--- src/rtl/matrix_row_sequencer_pkg.sv ---
// Shared constants, state encoding and helpers for matrix_row_sequencer.
package matseq_pkg;

  localparam int LANES    = 5;
  localparam int LANE_W   = 8;
  localparam int ROW_BITS = LANES * LANE_W;

  localparam logic [2:0] OP_ADD  = 3'b000;
  localparam logic [2:0] OP_SUB  = 3'b001;
  localparam logic [2:0] OP_MULR = 3'b011;
  localparam logic [2:0] OP_CLR  = 3'b111;

  typedef enum logic [2:0] {
    IDLE = 3'd0,
    RDA  = 3'd1,
    RDB  = 3'd2,
    EXE  = 3'd3,
    CAL  = 3'd4,
    WR   = 3'd5,
    DONE = 3'd6
  } state_t;

  // All-ones in every lane below size, zero above.
  function automatic logic [ROW_BITS-1:0] lane_mask(input logic [2:0] size);
    logic [ROW_BITS-1:0] m;
    m = '0;
    for (int i = 0; i < LANES; i++) begin
      if (i < int'(size)) begin
        m[i*LANE_W +: LANE_W] = {LANE_W{1'b1}};
      end else begin
        m[i*LANE_W +: LANE_W] = {LANE_W{1'b0}};
      end
    end
    return m;
  endfunction

  function automatic logic cmd_legal(input logic [2:0] op, input logic [2:0] size);
    logic op_ok;
    case (op)
      OP_ADD, OP_SUB, OP_MULR, OP_CLR: op_ok = 1'b1;
      default:                         op_ok = 1'b0;
    endcase
    return op_ok && (size >= 3'd2) && (size <= 3'd5);
  endfunction

endpackage

--- src/rtl/matrix_row_sequencer_if.sv ---
// Command, memory and ALU signals of matrix_row_sequencer; master = sequencer side.
interface matrix_row_sequencer_if #(
  parameter int ADDR_W = 8,
  parameter int ROW_W  = 40
);
  logic              cmd_valid;
  logic              cmd_ready;
  logic [2:0]        cmd_op;
  logic [2:0]        cmd_size;
  logic [ADDR_W-1:0] cmd_a_base;
  logic [ADDR_W-1:0] cmd_b_base;
  logic [ADDR_W-1:0] cmd_d_base;
  logic [ADDR_W-1:0] mem_rd_addr;
  logic [ROW_W-1:0]  mem_rd_data;
  logic              mem_we;
  logic [ADDR_W-1:0] mem_wr_addr;
  logic [ROW_W-1:0]  mem_wr_data;
  logic [2:0]        alu_op;
  logic [ROW_W-1:0]  alu_r1;
  logic [ROW_W-1:0]  alu_r2;
  logic [2:0]        alu_s;
  logic [ROW_W-1:0]  alu_res;
  logic              alu_ovf;
  logic              busy;
  logic              done;
  logic              ovf;
  logic              err;

  modport master (
    input  cmd_valid, cmd_op, cmd_size, cmd_a_base, cmd_b_base, cmd_d_base,
    input  mem_rd_data, alu_res, alu_ovf,
    output cmd_ready, mem_rd_addr, mem_we, mem_wr_addr, mem_wr_data,
    output alu_op, alu_r1, alu_r2, alu_s, busy, done, ovf, err
  );

  modport slave (
    output cmd_valid, cmd_op, cmd_size, cmd_a_base, cmd_b_base, cmd_d_base,
    output mem_rd_data, alu_res, alu_ovf,
    input  cmd_ready, mem_rd_addr, mem_we, mem_wr_addr, mem_wr_data,
    input  alu_op, alu_r1, alu_r2, alu_s, busy, done, ovf, err
  );
endinterface

--- src/rtl/matrix_row_sequencer.sv ---
// Row-by-row issue/writeback sequencer for element-wise matrix ops.
// Define MATSEQ_OVF_ABORT_EN to stop a command at the first overflowing row.
module matrix_row_sequencer
  import matseq_pkg::*;
#(
  parameter int ADDR_W = 8,
  parameter int ROW_W  = ROW_BITS
) (
  input logic                    clk,
  input logic                    rst_n,
  matrix_row_sequencer_if.master bus
);

  state_t            state_q, state_d;
  logic [2:0]        op_q, op_d, size_q, size_d, r_q, r_d;
  logic [ADDR_W-1:0] a_base_q, a_base_d, b_base_q, b_base_d, d_base_q, d_base_d;
  logic [ROW_W-1:0]  a_q, a_d, b_q, b_d, res_q, res_d;
  logic              ovf_q, ovf_d, err_q, err_d;
  logic              cmd_ready_q, cmd_ready_d, busy_q, busy_d, done_q, done_d;
  logic              mem_we_q, mem_we_d;
  logic [ADDR_W-1:0] mem_rd_addr_q, mem_rd_addr_d, mem_wr_addr_q, mem_wr_addr_d;
  logic [ROW_W-1:0]  mem_wr_data_q, mem_wr_data_d;
  logic [2:0]        alu_op_q, alu_op_d, alu_s_q, alu_s_d;
  logic [ROW_W-1:0]  alu_r1_q, alu_r1_d, alu_r2_q, alu_r2_d;

  // Outputs are decoded from the next state so every one of them is a flop.
  always_comb begin
    state_d  = state_q;
    op_d     = op_q;
    size_d   = size_q;
    r_d      = r_q;
    a_base_d = a_base_q;
    b_base_d = b_base_q;
    d_base_d = d_base_q;
    a_d      = a_q;
    b_d      = b_q;
    res_d    = res_q;
    ovf_d    = ovf_q;
    err_d    = err_q;

    case (state_q)
      IDLE: begin
        if (bus.cmd_valid) begin
          op_d     = bus.cmd_op;
          size_d   = bus.cmd_size;
          a_base_d = bus.cmd_a_base;
          b_base_d = bus.cmd_b_base;
          d_base_d = bus.cmd_d_base;
          r_d      = 3'd0;
          ovf_d    = 1'b0;
          err_d    = 1'b0;
          if (!cmd_legal(bus.cmd_op, bus.cmd_size)) begin
            err_d   = 1'b1;
            state_d = DONE;
          end else if (bus.cmd_op == OP_CLR) begin
            res_d   = '0;
            state_d = WR;
          end else begin
            state_d = RDA;
          end
        end else begin
          state_d = IDLE;
        end
      end
      RDA: state_d = RDB;
      RDB: begin
        a_d     = bus.mem_rd_data;
        state_d = EXE;
      end
      EXE: begin
        b_d     = bus.mem_rd_data;
        state_d = CAL;
      end
      CAL: begin
        res_d = bus.alu_res;
        ovf_d = ovf_q | bus.alu_ovf;
`ifdef MATSEQ_OVF_ABORT_EN
        if (bus.alu_ovf) begin
          state_d = DONE;
        end else begin
          state_d = WR;
        end
`else
        state_d = WR;
`endif
      end
      WR: begin
        if (r_q == size_q - 3'd1) begin
          state_d = DONE;
        end else begin
          r_d     = r_q + 3'd1;
          state_d = (op_q == OP_CLR) ? WR : RDA;
        end
      end
      DONE:    state_d = IDLE;
      default: state_d = IDLE;
    endcase

    cmd_ready_d   = 1'b0;
    busy_d        = 1'b0;
    done_d        = 1'b0;
    mem_we_d      = 1'b0;
    mem_rd_addr_d = '0;
    mem_wr_addr_d = '0;
    mem_wr_data_d = '0;
    alu_op_d      = 3'd0;
    alu_s_d       = 3'd0;
    alu_r1_d      = '0;
    alu_r2_d      = '0;

    case (state_d)
      IDLE: cmd_ready_d = 1'b1;
      RDA: begin
        busy_d        = 1'b1;
        mem_rd_addr_d = a_base_d + ADDR_W'(r_d);
      end
      RDB: begin
        busy_d        = 1'b1;
        // Multiply-by-real takes its scalar from lane 0 of B's first word only.
        mem_rd_addr_d = (op_d == OP_MULR) ? b_base_d : b_base_d + ADDR_W'(r_d);
      end
      EXE: busy_d = 1'b1;
      CAL: begin
        busy_d   = 1'b1;
        alu_op_d = op_d;
        alu_s_d  = size_d;
        alu_r1_d = a_d;
        alu_r2_d = b_d;
      end
      WR: begin
        busy_d        = 1'b1;
        mem_we_d      = 1'b1;
        mem_wr_addr_d = d_base_d + ADDR_W'(r_d);
        mem_wr_data_d = res_d & ROW_W'(lane_mask(size_d));
      end
      DONE: begin
        busy_d = 1'b1;
        done_d = 1'b1;
      end
      default: cmd_ready_d = 1'b0;
    endcase
  end

  // Sequencer state, captured operands and registered outputs.
  always_ff @(posedge clk or negedge rst_n) begin
    if (!rst_n) begin
      state_q       <= IDLE;
      op_q          <= 3'd0;
      size_q        <= 3'd0;
      r_q           <= 3'd0;
      a_base_q      <= '0;
      b_base_q      <= '0;
      d_base_q      <= '0;
      a_q           <= '0;
      b_q           <= '0;
      res_q         <= '0;
      ovf_q         <= 1'b0;
      err_q         <= 1'b0;
      cmd_ready_q   <= 1'b1;
      busy_q        <= 1'b0;
      done_q        <= 1'b0;
      mem_we_q      <= 1'b0;
      mem_rd_addr_q <= '0;
      mem_wr_addr_q <= '0;
      mem_wr_data_q <= '0;
      alu_op_q      <= 3'd0;
      alu_s_q       <= 3'd0;
      alu_r1_q      <= '0;
      alu_r2_q      <= '0;
    end else begin
      state_q       <= state_d;
      op_q          <= op_d;
      size_q        <= size_d;
      r_q           <= r_d;
      a_base_q      <= a_base_d;
      b_base_q      <= b_base_d;
      d_base_q      <= d_base_d;
      a_q           <= a_d;
      b_q           <= b_d;
      res_q         <= res_d;
      ovf_q         <= ovf_d;
      err_q         <= err_d;
      cmd_ready_q   <= cmd_ready_d;
      busy_q        <= busy_d;
      done_q        <= done_d;
      mem_we_q      <= mem_we_d;
      mem_rd_addr_q <= mem_rd_addr_d;
      mem_wr_addr_q <= mem_wr_addr_d;
      mem_wr_data_q <= mem_wr_data_d;
      alu_op_q      <= alu_op_d;
      alu_s_q       <= alu_s_d;
      alu_r1_q      <= alu_r1_d;
      alu_r2_q      <= alu_r2_d;
    end
  end

  assign bus.cmd_ready   = cmd_ready_q;
  assign bus.busy        = busy_q;
  assign bus.done        = done_q;
  assign bus.ovf         = ovf_q;
  assign bus.err         = err_q;
  assign bus.mem_we      = mem_we_q;
  assign bus.mem_rd_addr = mem_rd_addr_q;
  assign bus.mem_wr_addr = mem_wr_addr_q;
  assign bus.mem_wr_data = mem_wr_data_q;
  assign bus.alu_op      = alu_op_q;
  assign bus.alu_s       = alu_s_q;
  assign bus.alu_r1      = alu_r1_q;
  assign bus.alu_r2      = alu_r2_q;

endmodule

--- src/flat_wrapper.sv ---
// flat-port wrapper written by rule: the top's interface ports become plain ports
module matrix_row_sequencer_flat import matseq_pkg::*;
#(
  parameter int ADDR_W = 8,
  parameter int ROW_W  = ROW_BITS
)
  (clk, rst_n, bus_cmd_valid, bus_cmd_op, bus_cmd_size, bus_cmd_a_base, bus_cmd_b_base, bus_cmd_d_base, bus_mem_rd_data, bus_alu_res, bus_alu_ovf, bus_cmd_ready, bus_mem_rd_addr, bus_mem_we, bus_mem_wr_addr, bus_mem_wr_data, bus_alu_op, bus_alu_r1, bus_alu_r2, bus_alu_s, bus_busy, bus_done, bus_ovf, bus_err);
  matrix_row_sequencer_if #(.ADDR_W(ADDR_W), .ROW_W(ROW_W)) bus_i ();
  input logic clk;
  input logic rst_n;
  input wire logic [$bits(bus_i.cmd_valid)-1:0] bus_cmd_valid;
  input wire logic [$bits(bus_i.cmd_op)-1:0] bus_cmd_op;
  input wire logic [$bits(bus_i.cmd_size)-1:0] bus_cmd_size;
  input wire logic [$bits(bus_i.cmd_a_base)-1:0] bus_cmd_a_base;
  input wire logic [$bits(bus_i.cmd_b_base)-1:0] bus_cmd_b_base;
  input wire logic [$bits(bus_i.cmd_d_base)-1:0] bus_cmd_d_base;
  input wire logic [$bits(bus_i.mem_rd_data)-1:0] bus_mem_rd_data;
  input wire logic [$bits(bus_i.alu_res)-1:0] bus_alu_res;
  input wire logic [$bits(bus_i.alu_ovf)-1:0] bus_alu_ovf;
  output wire logic [$bits(bus_i.cmd_ready)-1:0] bus_cmd_ready;
  output wire logic [$bits(bus_i.mem_rd_addr)-1:0] bus_mem_rd_addr;
  output wire logic [$bits(bus_i.mem_we)-1:0] bus_mem_we;
  output wire logic [$bits(bus_i.mem_wr_addr)-1:0] bus_mem_wr_addr;
  output wire logic [$bits(bus_i.mem_wr_data)-1:0] bus_mem_wr_data;
  output wire logic [$bits(bus_i.alu_op)-1:0] bus_alu_op;
  output wire logic [$bits(bus_i.alu_r1)-1:0] bus_alu_r1;
  output wire logic [$bits(bus_i.alu_r2)-1:0] bus_alu_r2;
  output wire logic [$bits(bus_i.alu_s)-1:0] bus_alu_s;
  output wire logic [$bits(bus_i.busy)-1:0] bus_busy;
  output wire logic [$bits(bus_i.done)-1:0] bus_done;
  output wire logic [$bits(bus_i.ovf)-1:0] bus_ovf;
  output wire logic [$bits(bus_i.err)-1:0] bus_err;
  assign bus_i.cmd_valid = bus_cmd_valid;
  assign bus_i.cmd_op = bus_cmd_op;
  assign bus_i.cmd_size = bus_cmd_size;
  assign bus_i.cmd_a_base = bus_cmd_a_base;
  assign bus_i.cmd_b_base = bus_cmd_b_base;
  assign bus_i.cmd_d_base = bus_cmd_d_base;
  assign bus_i.mem_rd_data = bus_mem_rd_data;
  assign bus_i.alu_res = bus_alu_res;
  assign bus_i.alu_ovf = bus_alu_ovf;
  assign bus_cmd_ready = bus_i.cmd_ready;
  assign bus_mem_rd_addr = bus_i.mem_rd_addr;
  assign bus_mem_we = bus_i.mem_we;
  assign bus_mem_wr_addr = bus_i.mem_wr_addr;
  assign bus_mem_wr_data = bus_i.mem_wr_data;
  assign bus_alu_op = bus_i.alu_op;
  assign bus_alu_r1 = bus_i.alu_r1;
  assign bus_alu_r2 = bus_i.alu_r2;
  assign bus_alu_s = bus_i.alu_s;
  assign bus_busy = bus_i.busy;
  assign bus_done = bus_i.done;
  assign bus_ovf = bus_i.ovf;
  assign bus_err = bus_i.err;
  matrix_row_sequencer #(.ADDR_W(ADDR_W), .ROW_W(ROW_W)) u_core (.clk(clk), .rst_n(rst_n), .bus(bus_i));
endmodule
--- config.mk ---
export PLATFORM = ihp-sg13g2
export DESIGN_NAME = matrix_row_sequencer_flat
export DESIGN_NICKNAME = d
export VERILOG_FILES = /design/src/rtl/matrix_row_sequencer_pkg.sv /design/src/rtl/matrix_row_sequencer_if.sv /design/src/rtl/matrix_row_sequencer.sv /design/src/flat_wrapper.sv
export SDC_FILE = /design/constraint.sdc
export NUM_CORES = 1
export LEC_CHECK = 0
export ABC_AREA = 1
export BUFFER_PORTS_ARGS = -buffer_cell sg13g2_buf_2
export CAP_MARGIN = 5
export CORE_ASPECT_RATIO = 0.75
export CORE_MARGIN = 20
export CORE_UTILIZATION = 30
export CTS_CLUSTER_DIAMETER = 120
export DETAILED_ROUTE_END_ITERATION = 10
export PLACE_DENSITY_LB_ADDON = 0.3
export RECOVER_POWER = 25
export SYNTH_ARGS = -nofsm -noshare
export SYNTH_HDL_FRONTEND = slang
export SYNTH_SLANG_ARGS = --single-unit
export TNS_END_PERCENT = 20
--- constraint.sdc ---
create_clock -name clk -period 2 [get_ports clk]
set_input_delay 0.1 -clock clk [delete_from_list [all_inputs] [get_ports clk]]
set_output_delay 0.1 -clock clk [all_outputs]
set_load 0.02 [all_outputs]
==> Word level (Yosys, flattened, before mapping) <==
Index checks and enable logic that the tools add are counted.
{ "word_totals": {"regBits": 304, "wordCells": 118, "out_inout_bits": 148, "input_bits": 114} }
{ "classes": {"mux": 53, "bitwise": 2, "eq_ne": 18, "n_reduce_logical": 10, "n_addsub": 5, "n_lt_le_gt_ge": 7} }
{ "op_table": {"columns": ["operator", "n"], "rows": [
  ["$mux W40", 8],
  ["$mux W8", 18],
  ["$pmux W40 S2", 1],
  ["$and A40 B40 Y40", 1],
  ["$mux W3", 13],
  ["$add A8 B3 Y8", 3],
  ["$eq A3 B3 Y1 const B", 7],
  ["$eq A3 B2 Y1 const B", 6],
  ["$pmux W3 S6", 1],
  ["$pmux W8 S2", 1],
  ["$eq A3 B1 Y1 const B", 3],
  ["$logic_not A3 Y1", 3],
  ["$mux W1", 9],
  ["$lt A1 B3 Y1 const A", 2],
  ["$lt A2 B3 Y1 const A", 2],
  ["$pmux W3 S2", 1],
  ["$reduce_or A6 Y1", 1],
  ["$reduce_and A2 Y1", 2],
  ["$reduce_or A4 Y1", 1],
  ["$add A3 B1 Y3 const B", 1],
  ["$eq A3 B3 Y1", 1],
  ["$ge A3 B2 Y1 const B", 1],
  ["$le A3 B3 Y1 const B", 1],
  ["$lt A3 B3 Y1 const A", 1],
  ["other kinds (6)", 7]
]} }

==> Logic depth before layout (Yosys ltp) <==
Gate-level depths: netlist of the first run.
{ "depth": {"ltp_word": 14, "mapped_depth": 18, "ltp_nobuf": 18} }

==> Worst setup path after synthesis of the first run <==
Ideal clock, no wire load.
{ "synth_timing": {"path_kind": "reg-to-reg", "from": "register u_core.state_q[1]", "to": "register u_core.mem_rd_addr_q[7], in the netlist u_core.bus.mem_rd_addr[7]", "stages_incl_launch_ff": 15, "period_less_slack_ns": 1.544, "t_arrival_ns": 1.425, "setup_ns": 0.119, "setup_slack_ns": 0.456, "n_path_buf": 1, "cell_sequence": "dfrbpq_1 nor2_2 nand2_2 nor2_2 inv_4 buf_8 o21ai_1 nor3_2 nor2_2 nand3_1 nor3_2 nand2_2 nand2_1 nand3_1 nand2_1"} }
{ "synth_via": {"elab_chain_len": 5} }
{ "synth_rtl": {"columns": ["item", "line_no", "source"], "rows": [
  ["start: declaration", "matrix_row_sequencer.sv:14", "state_t state_q, state_d;"],
  ["start signal: assignment", "matrix_row_sequencer.sv:171", "state_q <= state_d;"],
  ["$eq A3 B3 Y1 / $logic_not A3 Y1 (equally long branches)", "matrix_row_sequencer.sv:41", "case (state_q)"],
  ["$pmux W3 S2, or another cell as far along", "matrix_row_sequencer.sv:41", null],
  ["$add A8 B3 Y8 / $eq A3 B2 Y1 (equally long branches)", "matrix_row_sequencer.sv:120", "mem_rd_addr_d = (op_d == OP_MULR) ? b_base_d : b_base_d + ADDR_W'(r_d);"],
  ["$mux W8", "matrix_row_sequencer.sv:120", null],
  ["$pmux W8 S2 *", "matrix_row_sequencer.sv:111", "case (state_d)"],
  ["net u_core.mem_rd_addr_d[7]", "matrix_row_sequencer.sv:21", "logic [ADDR_W-1:0] mem_rd_addr_q, mem_rd_addr_d, mem_wr_addr_q, mem_wr_addr_d;"],
  ["end signal: assignment", "matrix_row_sequencer.sv:187", "mem_rd_addr_q <= mem_rd_addr_d;"],
  ["end: declaration", "matrix_row_sequencer.sv:21", null]
]} }
Mark *: on every way through the listed nets, which the timed path passes. The rest lies on a longest branch.
A chain may end at the register's enable or synchronous reset.

==> Worst setup path in the final report of the first run <==
{ "layout_timing": {"from": "register u_core.state_q[1]", "to": "register u_core.mem_rd_addr_q[5], in the netlist u_core.bus.mem_rd_addr[5]"} }
{ "layout_via": {"elab_chain_len": 5} }
{ "layout_rtl": {"columns": ["item", "line_no", "source"], "rows": [
  ["$logic_not A3 Y1", "matrix_row_sequencer.sv:41", null],
  ["$mux W8", "matrix_row_sequencer.sv:41", null],
  ["net u_core.b_base_d[0]", "matrix_row_sequencer.sv:16", "logic [ADDR_W-1:0] a_base_q, a_base_d, b_base_q, b_base_d, d_base_q, d_base_d;"],
  ["$add A8 B3 Y8", "matrix_row_sequencer.sv:120", null],
  ["$mux W8", "matrix_row_sequencer.sv:120", null],
  ["$pmux W8 S2", "matrix_row_sequencer.sv:111", null],
  ["net u_core.mem_rd_addr_d[5]", "matrix_row_sequencer.sv:21", null]
]} }
The timed path passes the listed nets, and every way through them passes these cells.

==> flow_metrics.py, run 1 <==
metrics = {
    "drt": {
        "drc": 0,
        "vias": 7373,
        "wl_metal3_um": 16920,
        "wl_metal4_um": 128,
        "postRouteAntennaNets": 0,
        "firstDrtPassIters": 4,
        "drt-vias-per-instance": 5.351,
        "wire_per_inst_um": 28.97,
        "totalWireLength_um": 39910,
        "drt_iter0_drc": 229,
        "wl_metal2_um": 22870,
    },
    "critical_path": {
        "worst_setup_path_end_kind": "register",
        "rr_worst_depth": 15,
        "critPathMaxFanout": 5,
        "crit_type": "reg -> reg",
        "path_cells": "nor2_2 -> nand2_2 -> nor2_2 -> buf_1 -> mux2_1 -> nor2b_2 -> a21oi_1 -> nand2_1 -> nand3_1 -> buf_1 -> nor2_1 -> inv_1 -> nand2_1 -> nand3_1 -> nand2_1",
        "critPathArrivalTime_ps": 1930,
        "crit_path_frequent_cell": "nand2_1",
        "worstReg2RegEnd": "u_core.bus.mem_rd_addr[5]",
        "cp.required_ps": 2140,
        "crit_path_max_incr_delay_ps": 220,
        "crit_path_start_kind": "register",
        "reg2reg_from": "u_core.state_q[1]",
        "worst-r2r-setup-slack_ps": 210,
        "slowest_stage": "dfrbpq_1",
    },
    "floorplanning": {
        "coreArea_mm2": 0.06056,
        "die-area_mm2": 0.08314,
        "start_util_pct": 30.47,
        "tap_cells": 0,
        "rows": 56,
        "io_pins": 262,
        "die_h_um": 254.8,
        "fp.dieW_um": 326.3,
    },
    "clock_network": {
        "clkSinkCount": 264,
        "htreeDepth": 3,
        "clk_path_buf_depth": 3,
        "numCtsBuffers": 42,
        "cts-root-buf": "buf_16",
        "cts_tree": "done",
        "clk_latency_ps": 260,
        "clkTransAtPathRegs_ps": 20,
    },
    "placement": {
        "hpwl_um": 31060,
        "dpl_cell_area_mm2": 0.02128,
        "place_inst": 1267,
        "routabilityCongestion": 0.5228,
        "place.port_buffers": 261,
    },
    "power_and_ir_drop": {
        "p_leak_uw": 2.431,
        "power_uw": 18730,
        "p_per_area_mw_per_mm2": 769.9,
        "irDropWorstVdd_mv": 27.75,
    },
    "timing": {
        "post-route-period-util_pct": 89.34,
        "min_period_ps": 1787,
        "finalSetupViolations": 0,
        "worst_pin_slew_ps": 423.1,
        "max_freq_mhz": 559.7,
        "finalSetupTns_ps": 0,
        "rsz0062_at_grt": "yes",
        "slew_headroom_pct": 83.13,
        "fin_hold_ws_ps": 36.53,
        "drv_slew": 0,
        "drv_fanout": 0,
        "fin_skew_ps": 5.741,
        "finalHoldViolCount": 0,
    },
    "cells_and_area": {
        "finalNetCount": 1487,
        "layout-drive-gt1-share_pct": 21.99,
        "final_cells": 1378,
        "fill_cells": 3712,
        "areaGrowthSynthToFinish_pct": 31.89,
        "design_area_mm2": 0.02433,
        "diodes": 0,
    },
    "min_path": {
        "min_to": "u_core.res_q[22]",
        "whs_path_depth": 3,
        "hp-class": "in -> reg",
        "min_from": "bus_alu_res[22]",
    },
    "logic_synthesis": {
        "synth_comb_area_leader": "simple AND/OR/NAND/NOR gates",
        "synth.distinct_cells": 29,
        "yosysSeqAreaShare_pct": 70.10,
        "synth_compound_gate_area_share_pct": 6.638,
        "synth_xor_area_share_pct": 0.7868,
        "syn_inst": 942,
        "yosys_warnings": 1,
        "synth.mux.area_fraction_pct": 0.6884,
        "yosys.area.top_type": "dfrbpq_1",
        "synth-simple-area-share_pct": 16.12,
        "synth.top_cells.by_area": "dfrbpq_1 (70%), o21ai_1 (5.4%), nand2_1 (4.6%), nor2b_1 (4.0%), inv_1 (3.9%)",
        "avgSynthCellArea_um2": 19.58,
        "syn_nets": 1056,
        "synth_seq_cells": 264,
        "synth_area_mm2": 0.01845,
        "synth_top_area_share_pct": 70.10,
    },
    "flow_run": {
        "max_cap_viol_count": 0,
    },
    "run_status": {
        "status": "completed",
    },
    "global_route": {
        "grt_max_degree": 9,
        "gr-usage-all-layers_pct": 6.173,
        "grt_first_pass_wirelength_um": 59080,
        "grt_pass1_vias": 7845,
        "antenna_found_initial": 0,
        "grt_overflow": 0,
    },
}
-- Yosys cell counts --
library cell    n
xnor2_1         7
a21oi_1        16
buf_1          34
nand2b_1       27
nor2b_1        81
nand2_1       117
and2_1          2
nand2_2        10
inv_2           1
xor2_1          3
inv_1         133
inv_4           1
buf_2           1
dfrbpq_1      264
nor2b_2         3
o21ai_1       109
nand3_1        17
nand4_1         2
a221oi_1        1
nor3_2          5
nor3_1          7
and3_1          1
a21o_1          6
buf_8           2
nand3b_1        1
mux2_1          7
nor2_2          6
or2_1           1
nor2_1         77
-- logic make-up after synthesis --
family	after synthesis
buf+inv	172
mux	7
simple gates	357
xor+xnor	10
compound gates	132
flops	264
-- report_power, final --
part / internal, uW / switching [uW] / total [uW]
combinational: 1530 / 2300 / 3840
sequential: 9410 / 296 / 9700
clock: 3560 / 1630 / 5190
total: 14500 / 4230 / 18700
-- stage by stage --
step / util (%) / worst slack, ps
2_1_floorplan: - / 455.9
3_3_place_gp: 35.14 / 203.3
3_5_place_dp: 35.14 / 142.0
4_1_cts: 40.18 / 111.7
5_1_grt: 40.18 / -18.06
6_report: 40.18 / 213.2
-- worst max-delay path by stage --
stage                     depth (start not counted)                   endpoint              start  slack (ps)
final                                            15  u_core.bus.mem_rd_addr[5]  u_core.state_q[1]         210
after global routing                             16  u_core.bus.mem_rd_addr[7]  u_core.state_q[1]         -20
after CTS                                        16  u_core.bus.mem_rd_addr[7]  u_core.state_q[1]         110
after detailed placement                         16  u_core.bus.mem_rd_addr[7]  u_core.state_q[1]         140
after global placement                           17  u_core.bus.mem_rd_addr[7]      u_core.r_q[2]         200
after floorplan                                  14  u_core.bus.mem_rd_addr[7]  u_core.state_q[1]         460
-- registers in the layout (all words and copies together), names as in the netlist, 8 cells and up --
register and flops:
u_core.bus.alu_r1 40, u_core.a_q 40, u_core.res_q 40, u_core.bus.alu_r2 40, u_core.d_base_q 8, u_core.bus.mem_rd_addr 8
u_core.a_base_q 8, u_core.bus.mem_wr_data 40, u_core.b_base_q 8, u_core.bus.mem_wr_addr 8
-- what timing repair did --
| item | CTS | global route |
|---|---|---|
| endpoints found under the hold margin | 85 | 0 |
| hold buffers | 51 | 0 |
| resized for setup | 0 | 2 |
| setup buffers | 0 | 11 |
| endpoints found under the setup margin | 0 | 10 |
-- layer usage --
layer	track usage (%)	part of all wire, %	vias up
Metal4	0	0.32	0
Metal1	-	-	3991
Metal3	9.588	42	37
Metal2	15.76	57	3345
Metal5	0	0	-
-- worst max-delay path: cells and delay by family, from the launching register on --
| kind | cells | cell delay [ps] |
|---|---|---|
| AOI/OAI and AO/OA | 1 | 110 |
| DFF | 1 | 220 |
| buffers and inverters | 3 | 320 |
| and+or+nand+nor | 10 | 880 |
| muxes | 1 | 140 |
-- cell type report --
class	count	area, um2	area share (%)
multi-input combinational	506	4480	18.41
inverter	135	742.1	3.050
sequential	264	12930	53.15
clock buffer	49	2223	9.134
timing repair buffer	424	3955	16.26
-- cell usage in the layout, fill, tap and decap left out, types with 2 or more instances in the layout --
| cell type | instances |
|---|---|
| dfrbpq_1 | 264 |
| buf_2 | 225 |
| buf_1 | 147 |
| inv_1 | 133 |
| nand2_1 | 116 |
| o21ai_1 | 109 |
| nor2b_1 | 81 |
| nor2_1 | 77 |
| dlygate4sd3_1 | 51 |
| buf_16 | 49 |
| nand2b_1 | 27 |
| nand3_1 | 17 |
| a21oi_1 | 15 |
| nand2_2 | 11 |
| xnor2_1 | 7 |
| nor3_1 | 7 |
| mux2_1 | 7 |
| nor2_2 | 6 |
| a21o_1 | 6 |
| nor3_2 | 5 |
| xor2_1 | 3 |
| nor2b_2 | 3 |
| and2_1 | 2 |
| nand4_1 | 2 |
Note: power is estimated with default switching activity, not from simulation.
==> inputs of run 2 (changes only) <==
CTS_BUF_LIST = sg13g2_buf_8   (was unset)
==> run 2 against run 1 <==
Net effect:
- clock skew grew 2.7 ps
- core utilization shrank 0.90 points
- cell count grew 2.0%
- clock-buffer cell count is the same
- wire length grew 0.81%
- clock power shrank 40%
- critical path depth is the same
- worst hold slack gained 11 ps
- via count grew 1.0%
- critical endpoint unchanged
- largest cell class unchanged
==> flow_metrics.py, run 2 (same netlist as run 1, synthesis figures left out) <==
metrics = {
    "run_status": {
        "status": "completed",
    },
    "floorplanning": {
        "io_pins": 262,
        "tap_cells": 0,
        "fp.dieW_um": 326.3,
        "coreArea_mm2": 0.06056,
        "die-area_mm2": 0.08314,
        "die_h_um": 254.8,
        "rows": 56,
        "start_util_pct": 30.47,
    },
    "timing": {
        "finalHoldViolCount": 0,
        "drv_fanout": 0,
        "slew_headroom_pct": 83.05,
        "max_freq_mhz": 556.8,
        "fin_hold_ws_ps": 47.32,
        "min_period_ps": 1796,
        "finalSetupTns_ps": 0,
        "rsz0062_at_grt": "yes",
        "fin_skew_ps": 8.405,
        "drv_slew": 0,
        "post-route-period-util_pct": 89.80,
        "worst_pin_slew_ps": 425.1,
        "finalSetupViolations": 0,
    },
    "global_route": {
        "grt_overflow": 0,
        "gr-usage-all-layers_pct": 6.210,
        "grt_max_degree": 9,
        "grt_pass1_vias": 7955,
        "antenna_found_initial": 0,
        "grt_first_pass_wirelength_um": 59460,
    },
    "critical_path": {
        "crit_family": "simple AND/OR/NAND/NOR gates",
        "critPathArrivalTime_ps": 1960,
        "slowest_stage": "dfrbpq_1",
        "crit_path_start_kind": "register",
        "rr_worst_depth": 15,
        "crit_path_frequent_cell": "nand2_1",
        "crit_cells": 15,
        "critPathMaxFanout": 5,
        "path_cells": "nor2_2 -> nand2_2 -> nor2_2 -> buf_1 -> mux2_1 -> nor2b_2 -> a21oi_1 -> nand2_1 -> nand3_1 -> buf_1 -> nor2_1 -> inv_1 -> nand2_1 -> nand3_1 -> nand2_1",
        "cp_num_buf_inv": 3,
        "crit_type": "reg -> reg",
        "cp.required_ps": 2170,
        "crit_path_max_incr_delay_ps": 220,
        "worst_setup_path_end_kind": "register",
    },
    "clock_network": {
        "clk_latency_ps": 290,
        "cts-root-buf": "buf_8",
        "clkTransAtPathRegs_ps": 30,
        "clkSinkCount": 264,
        "numCtsBuffers": 42,
        "cts_tree": "done",
        "clk_path_buf_depth": 3,
        "htreeDepth": 3,
    },
    "power_and_ir_drop": {
        "irDropWorstVdd_mv": 24.20,
        "p_leak_uw": 2.451,
        "p_per_area_mw_per_mm2": 702.1,
    },
    "drt": {
        "wire_per_inst_um": 28.64,
        "drt_iter0_drc": 239,
        "drc": 0,
        "totalWireLength_um": 40240,
        "firstDrtPassIters": 4,
        "vias": 7447,
        "postRouteAntennaNets": 0,
        "drt-vias-per-instance": 5.300,
    },
    "cells_and_area": {
        "layout_commonest_cell": "dfrbpq_1",
        "areaGrowthSynthToFinish_pct": 28.94,
        "fill_cells": 3738,
        "regArea_mm2": 0.01293,
        "final_util_pct": 39.28,
        "multiInputGateArea_mm2": 0.004476,
        "layout-drive-gt1-share_pct": 24.13,
        "diodes": 0,
        "finalNetCount": 1514,
        "mostFrequentLayoutCells": "dfrbpq_1 (264), buf_2 (262), inv_1 (133)",
    },
    "min_path": {
        "whs_path_depth": 2,
        "hp-class": "in -> reg",
    },
    "flow_run": {
        "max_cap_viol_count": 0,
    },
    "placement": {
        "place.port_buffers": 261,
        "hpwl_um": 31060,
        "routabilityCongestion": 0.5228,
    },
}
-- run 2: changes by cell type in the layout (fill, tap and decap cells not counted) --
cell,previous run,this run
buf_2,225,262
buf_16,49,0
buf_8,0,49
nand2_2,11,10
buf_1,147,108
nand2_1,116,117
dlygate4sd3_1,51,80
-- run 2: metrics by stage --
step | std cells | area (um2) | total power [uW] | worst slack (ps)
after CTS | 1396 | 23740 | 16800 | 115.8
after global routing | 1405 | 23790 | 17540 | -28.84
after floorplan | 942 | 18450 | 12220 | 455.9
after detailed placement | 1267 | 21280 | 13550 | 142.0
after global placement | 1267 | 21280 | 13520 | 203.3
final | 1405 | 23790 | 16700 | 204.0
-- run 2: repair_timing --
item                                   4_1_cts  5_1_grt
gates resized for setup                      0        1
endpoints found under the hold margin      117        0
setup endpoints to repair                    0       10
hold buffers                                80        0
setup buffers                                0        9
-- run 2: layout make-up --
class                   instances  area share, %
clock buffers                  49          4.859
inverters                     135          3.120
multi-input cells             506          18.82
flip-flops and latches        264          54.37
repair buffers                451          18.84
-- run 2: layer usage --
layer   wire (um)  GRT usage (%)  share of wire, %  vias to the layer above
Metal5          0              0                 0                        -
Metal4        176              0              0.44                        0
Metal1          -              -                 -                     4053
Metal3      16900          9.657                42                       46
Metal2      23160          15.84                58                     3348
-- run 2: path summary, 6_finish.rpt --
| path | from | to | slack [ps] |
|---|---|---|---|
| max | u_core.state_q[1] | u_core.bus.mem_rd_addr[5] | 200 |
| min | bus_cmd_d_base[6] | u_core.d_base_q[6] | 50 |
| max reg2reg | u_core.state_q[1] | u_core.bus.mem_rd_addr[5] | 200 |
| min reg2reg | u_core.a_q[38] | u_core.bus.alu_r1[38] | 270 |
| max in group asynchronous | rst_n | u_core.bus.mem_wr_data[8] | 960 |
| min in group asynchronous | rst_n | u_core.bus.mem_wr_data[27] | 190 |
-- run 2: power by group --
| group | internal (uW) | switching, uW |
|---|---|---|
| combinational | 1580 | 2300 |
| clock | 1800 | 1330 |
| sequential | 9390 | 299 |
==> inputs of run 3 (changes only) <==
GPL_TIMING_DRIVEN = 1   (was unset)
clock period = 1.6 ns   (was 2 ns; I/O delays follow)
==> run 3 against run 2 <==
Net effect:
- the flow now finishes with violations (negative setup slack)
- combinational power grew 42%
- core utilization grew 1.5 points
- sequential cell count is the same
- sequential share of layout area shrank 2.0 points
- critical path depth is the same
- largest cell class unchanged
- clock-buffer cell count is the same
- total power grew 29%
- global-route usage grew 0.11 points
- first-iteration DRC count grew 25%
- design area grew 3.9%
- clock power grew 26%
==> flow_metrics.py, run 3 (same netlist as run 1, synthesis figures left out) <==
metrics = {
    "floorplanning": {
        "fp.dieW_um": 326.3,
        "start_util_pct": 30.47,
        "rows": 56,
        "coreArea_mm2": 0.06056,
        "die_h_um": 254.8,
        "tap_cells": 0,
        "io_pins": 262,
        "die-area_mm2": 0.08314,
    },
    "critical_path": {
        "cp_num_buf_inv": 6,
        "crit_path_start_kind": "register",
        "rr_worst_depth": 15,
        "crit_path_end": "u_core.bus.mem_rd_addr[1]",
        "crit_cells": 15,
        "crit_path_max_incr_delay_ps": 190,
        "worstReg2RegEnd": "u_core.bus.mem_rd_addr[1]",
        "path_cells": "nor2_2 -> nand2_2 -> nor2_2 -> inv_4 -> buf_8 -> nor2b_2 -> nand2_2 -> nor2_2 -> buf_1 -> buf_1 -> buf_1 -> buf_1 -> nand2b_1 -> xor2_1 -> o21ai_1",
        "critPathMaxFanout": 8,
        "worst_setup_path_end_kind": "register",
        "reg2reg_from": "u_core.state_q[1]",
        "crit_type": "reg -> reg",
        "slowest_stage": "dfrbpq_2",
        "crit_family": "simple AND/OR/NAND/NOR gates",
        "crit_path_frequent_cell": "buf_1",
        "worstSetupStartpoint": "u_core.state_q[1]",
        "worst-r2r-setup-slack_ps": -50,
        "critPathArrivalTime_ps": 1790,
        "cp.required_ps": 1750,
    },
    "timing": {
        "drv_fanout": 0,
        "worst_pin_slew_ps": 289.1,
        "rsz0062_at_grt": "yes",
        "max_freq_mhz": 607.4,
        "drv_slew": 0,
        "finalSetupViolations": 9,
        "post-route-period-util_pct": 102.9,
        "worst_slack_ps": -46.32,
        "fin_skew_ps": 13.24,
        "min_period_ps": 1646,
        "finalHoldViolCount": 0,
        "slew_headroom_pct": 88.47,
        "finalSetupTns_ps": -227.0,
    },
    "drt": {
        "drc": 0,
        "wire_per_inst_um": 27.47,
        "wl_metal2_um": 23530,
        "vias": 7839,
        "top_layer_used": "Metal5",
        "totalWireLength_um": 41090,
        "postRouteAntennaNets": 0,
        "drt-vias-per-instance": 5.240,
        "wl_metal3_um": 17350,
        "wl_metal4_um": 216,
        "firstDrtPassIters": 5,
        "drt_iter0_drc": 298,
    },
    "cells_and_area": {
        "fill_cells": 3715,
        "finalNetCount": 1605,
        "layout_commonest_cell": "buf_2",
        "multiInputGateArea_mm2": 0.004589,
        "mostFrequentLayoutCells": "buf_2 (272), dfrbpq_1 (256), buf_1 (181)",
        "layout-drive-gt1-share_pct": 26.40,
        "final_cells": 1496,
        "diodes": 0,
        "areaGrowthSynthToFinish_pct": 34.00,
        "regArea_mm2": 0.01295,
    },
    "placement": {
        "place_ws_ps": -117.2,
        "place_inst": 1340,
        "routabilityCongestion": 0.5209,
        "hpwl_um": 31480,
        "place.port_buffers": 261,
    },
    "clock_network": {
        "clk_path_buf_depth": 3,
        "htreeDepth": 3,
        "clkSinkCount": 264,
        "cts-root-buf": "buf_8",
        "clk_latency_ps": 290,
        "cts_tree": "done",
        "numCtsBuffers": 42,
        "clkTransAtPathRegs_ps": 40,
    },
    "global_route": {
        "gr-usage-all-layers_pct": 6.325,
        "grt_overflow": 0,
        "grt_pass1_vias": 8349,
        "grt_first_pass_wirelength_um": 61390,
        "antenna_found_initial": 0,
        "grt_max_degree": 9,
    },
    "power_and_ir_drop": {
        "p_per_area_mw_per_mm2": 873.1,
        "irDropWorstVdd_mv": 16.25,
        "p_leak_uw": 2.401,
    },
    "run_status": {
        "violations": "negative setup slack",
        "status": "finished, violations left",
    },
    "min_path": {
        "hp-class": "in -> reg",
    },
    "flow_run": {
        "max_cap_viol_count": 0,
    },
}
[run 3: changes by cell type in the layout (fill, tap and decap cells not counted), moves of 6 or more]
cell and delta:
nor2_1 -7, nor2_2 +7, dfrbpq_2 +8, dfrbpq_1 -8, buf_2 +10, nand2_2 +12
buf_1 +73, buf_8 +6, nand2_1 -12
[run 3: repair_timing]
item / CTS / global route
pin swaps: 14 / 19
setup endpoints to repair: 7 / 57
hold buffers: 80 / 0
endpoints found under the hold margin: 117 / 0
gates resized for setup: 23 / 27
gates cloned: 0 / 0
setup buffers: 24 / 6
[run 3: metrics by stage]
step                hold slack (ps)  instance area, um2  power (uW)  util, %
floorplan                     170.1               18450       15280        -
global placement              243.8               21910       17280    36.19
detailed placement            242.4               21910       17330    36.19
CTS                          0.3511               24650       21650    40.70
global route                  2.576               24720       22660    40.82
finish                        32.49               24720       21590    40.82
[run 3: worst min-delay path by stage]
stage                       endpoint  slack [ps]  cells after the start           startpoint
2_1_floorplan   u_core.bus.alu_r2[0]         170                      1   bus_mem_rd_data[0]
3_5_place_dp   u_core.bus.alu_r2[35]         240                      2  bus_mem_rd_data[35]
3_3_place_gp   u_core.bus.alu_r2[19]         240                      2  bus_mem_rd_data[19]
5_1_grt           u_core.d_base_q[6]           3                      2    bus_cmd_d_base[6]
6_report          u_core.b_base_q[3]          30                      2    bus_cmd_b_base[3]
4_1_cts              u_core.res_q[2]         0.4                      3       bus_alu_res[2]
[run 3: layer usage]
layer,vias to the layer above,track usage (%)
Metal5,-,0
Metal4,2,0
Metal3,50,9.847
Metal2,3552,16.12
Metal1,4235,-
[run 3: final cells by class]
class / instances / share of cell area, %
timing repair buffer: 542 / 21.33
clock buffer: 49 / 4.675
inverter: 135 / 3.061
multi-input combinational: 506 / 18.56
sequential: 264 / 52.37
[run 3: report_power, final]
group / switching, uW / internal, uW
sequential: 361 / 11800
combinational: 3120 / 2410
clock: 1690 / 2250
total: 5170 / 16400
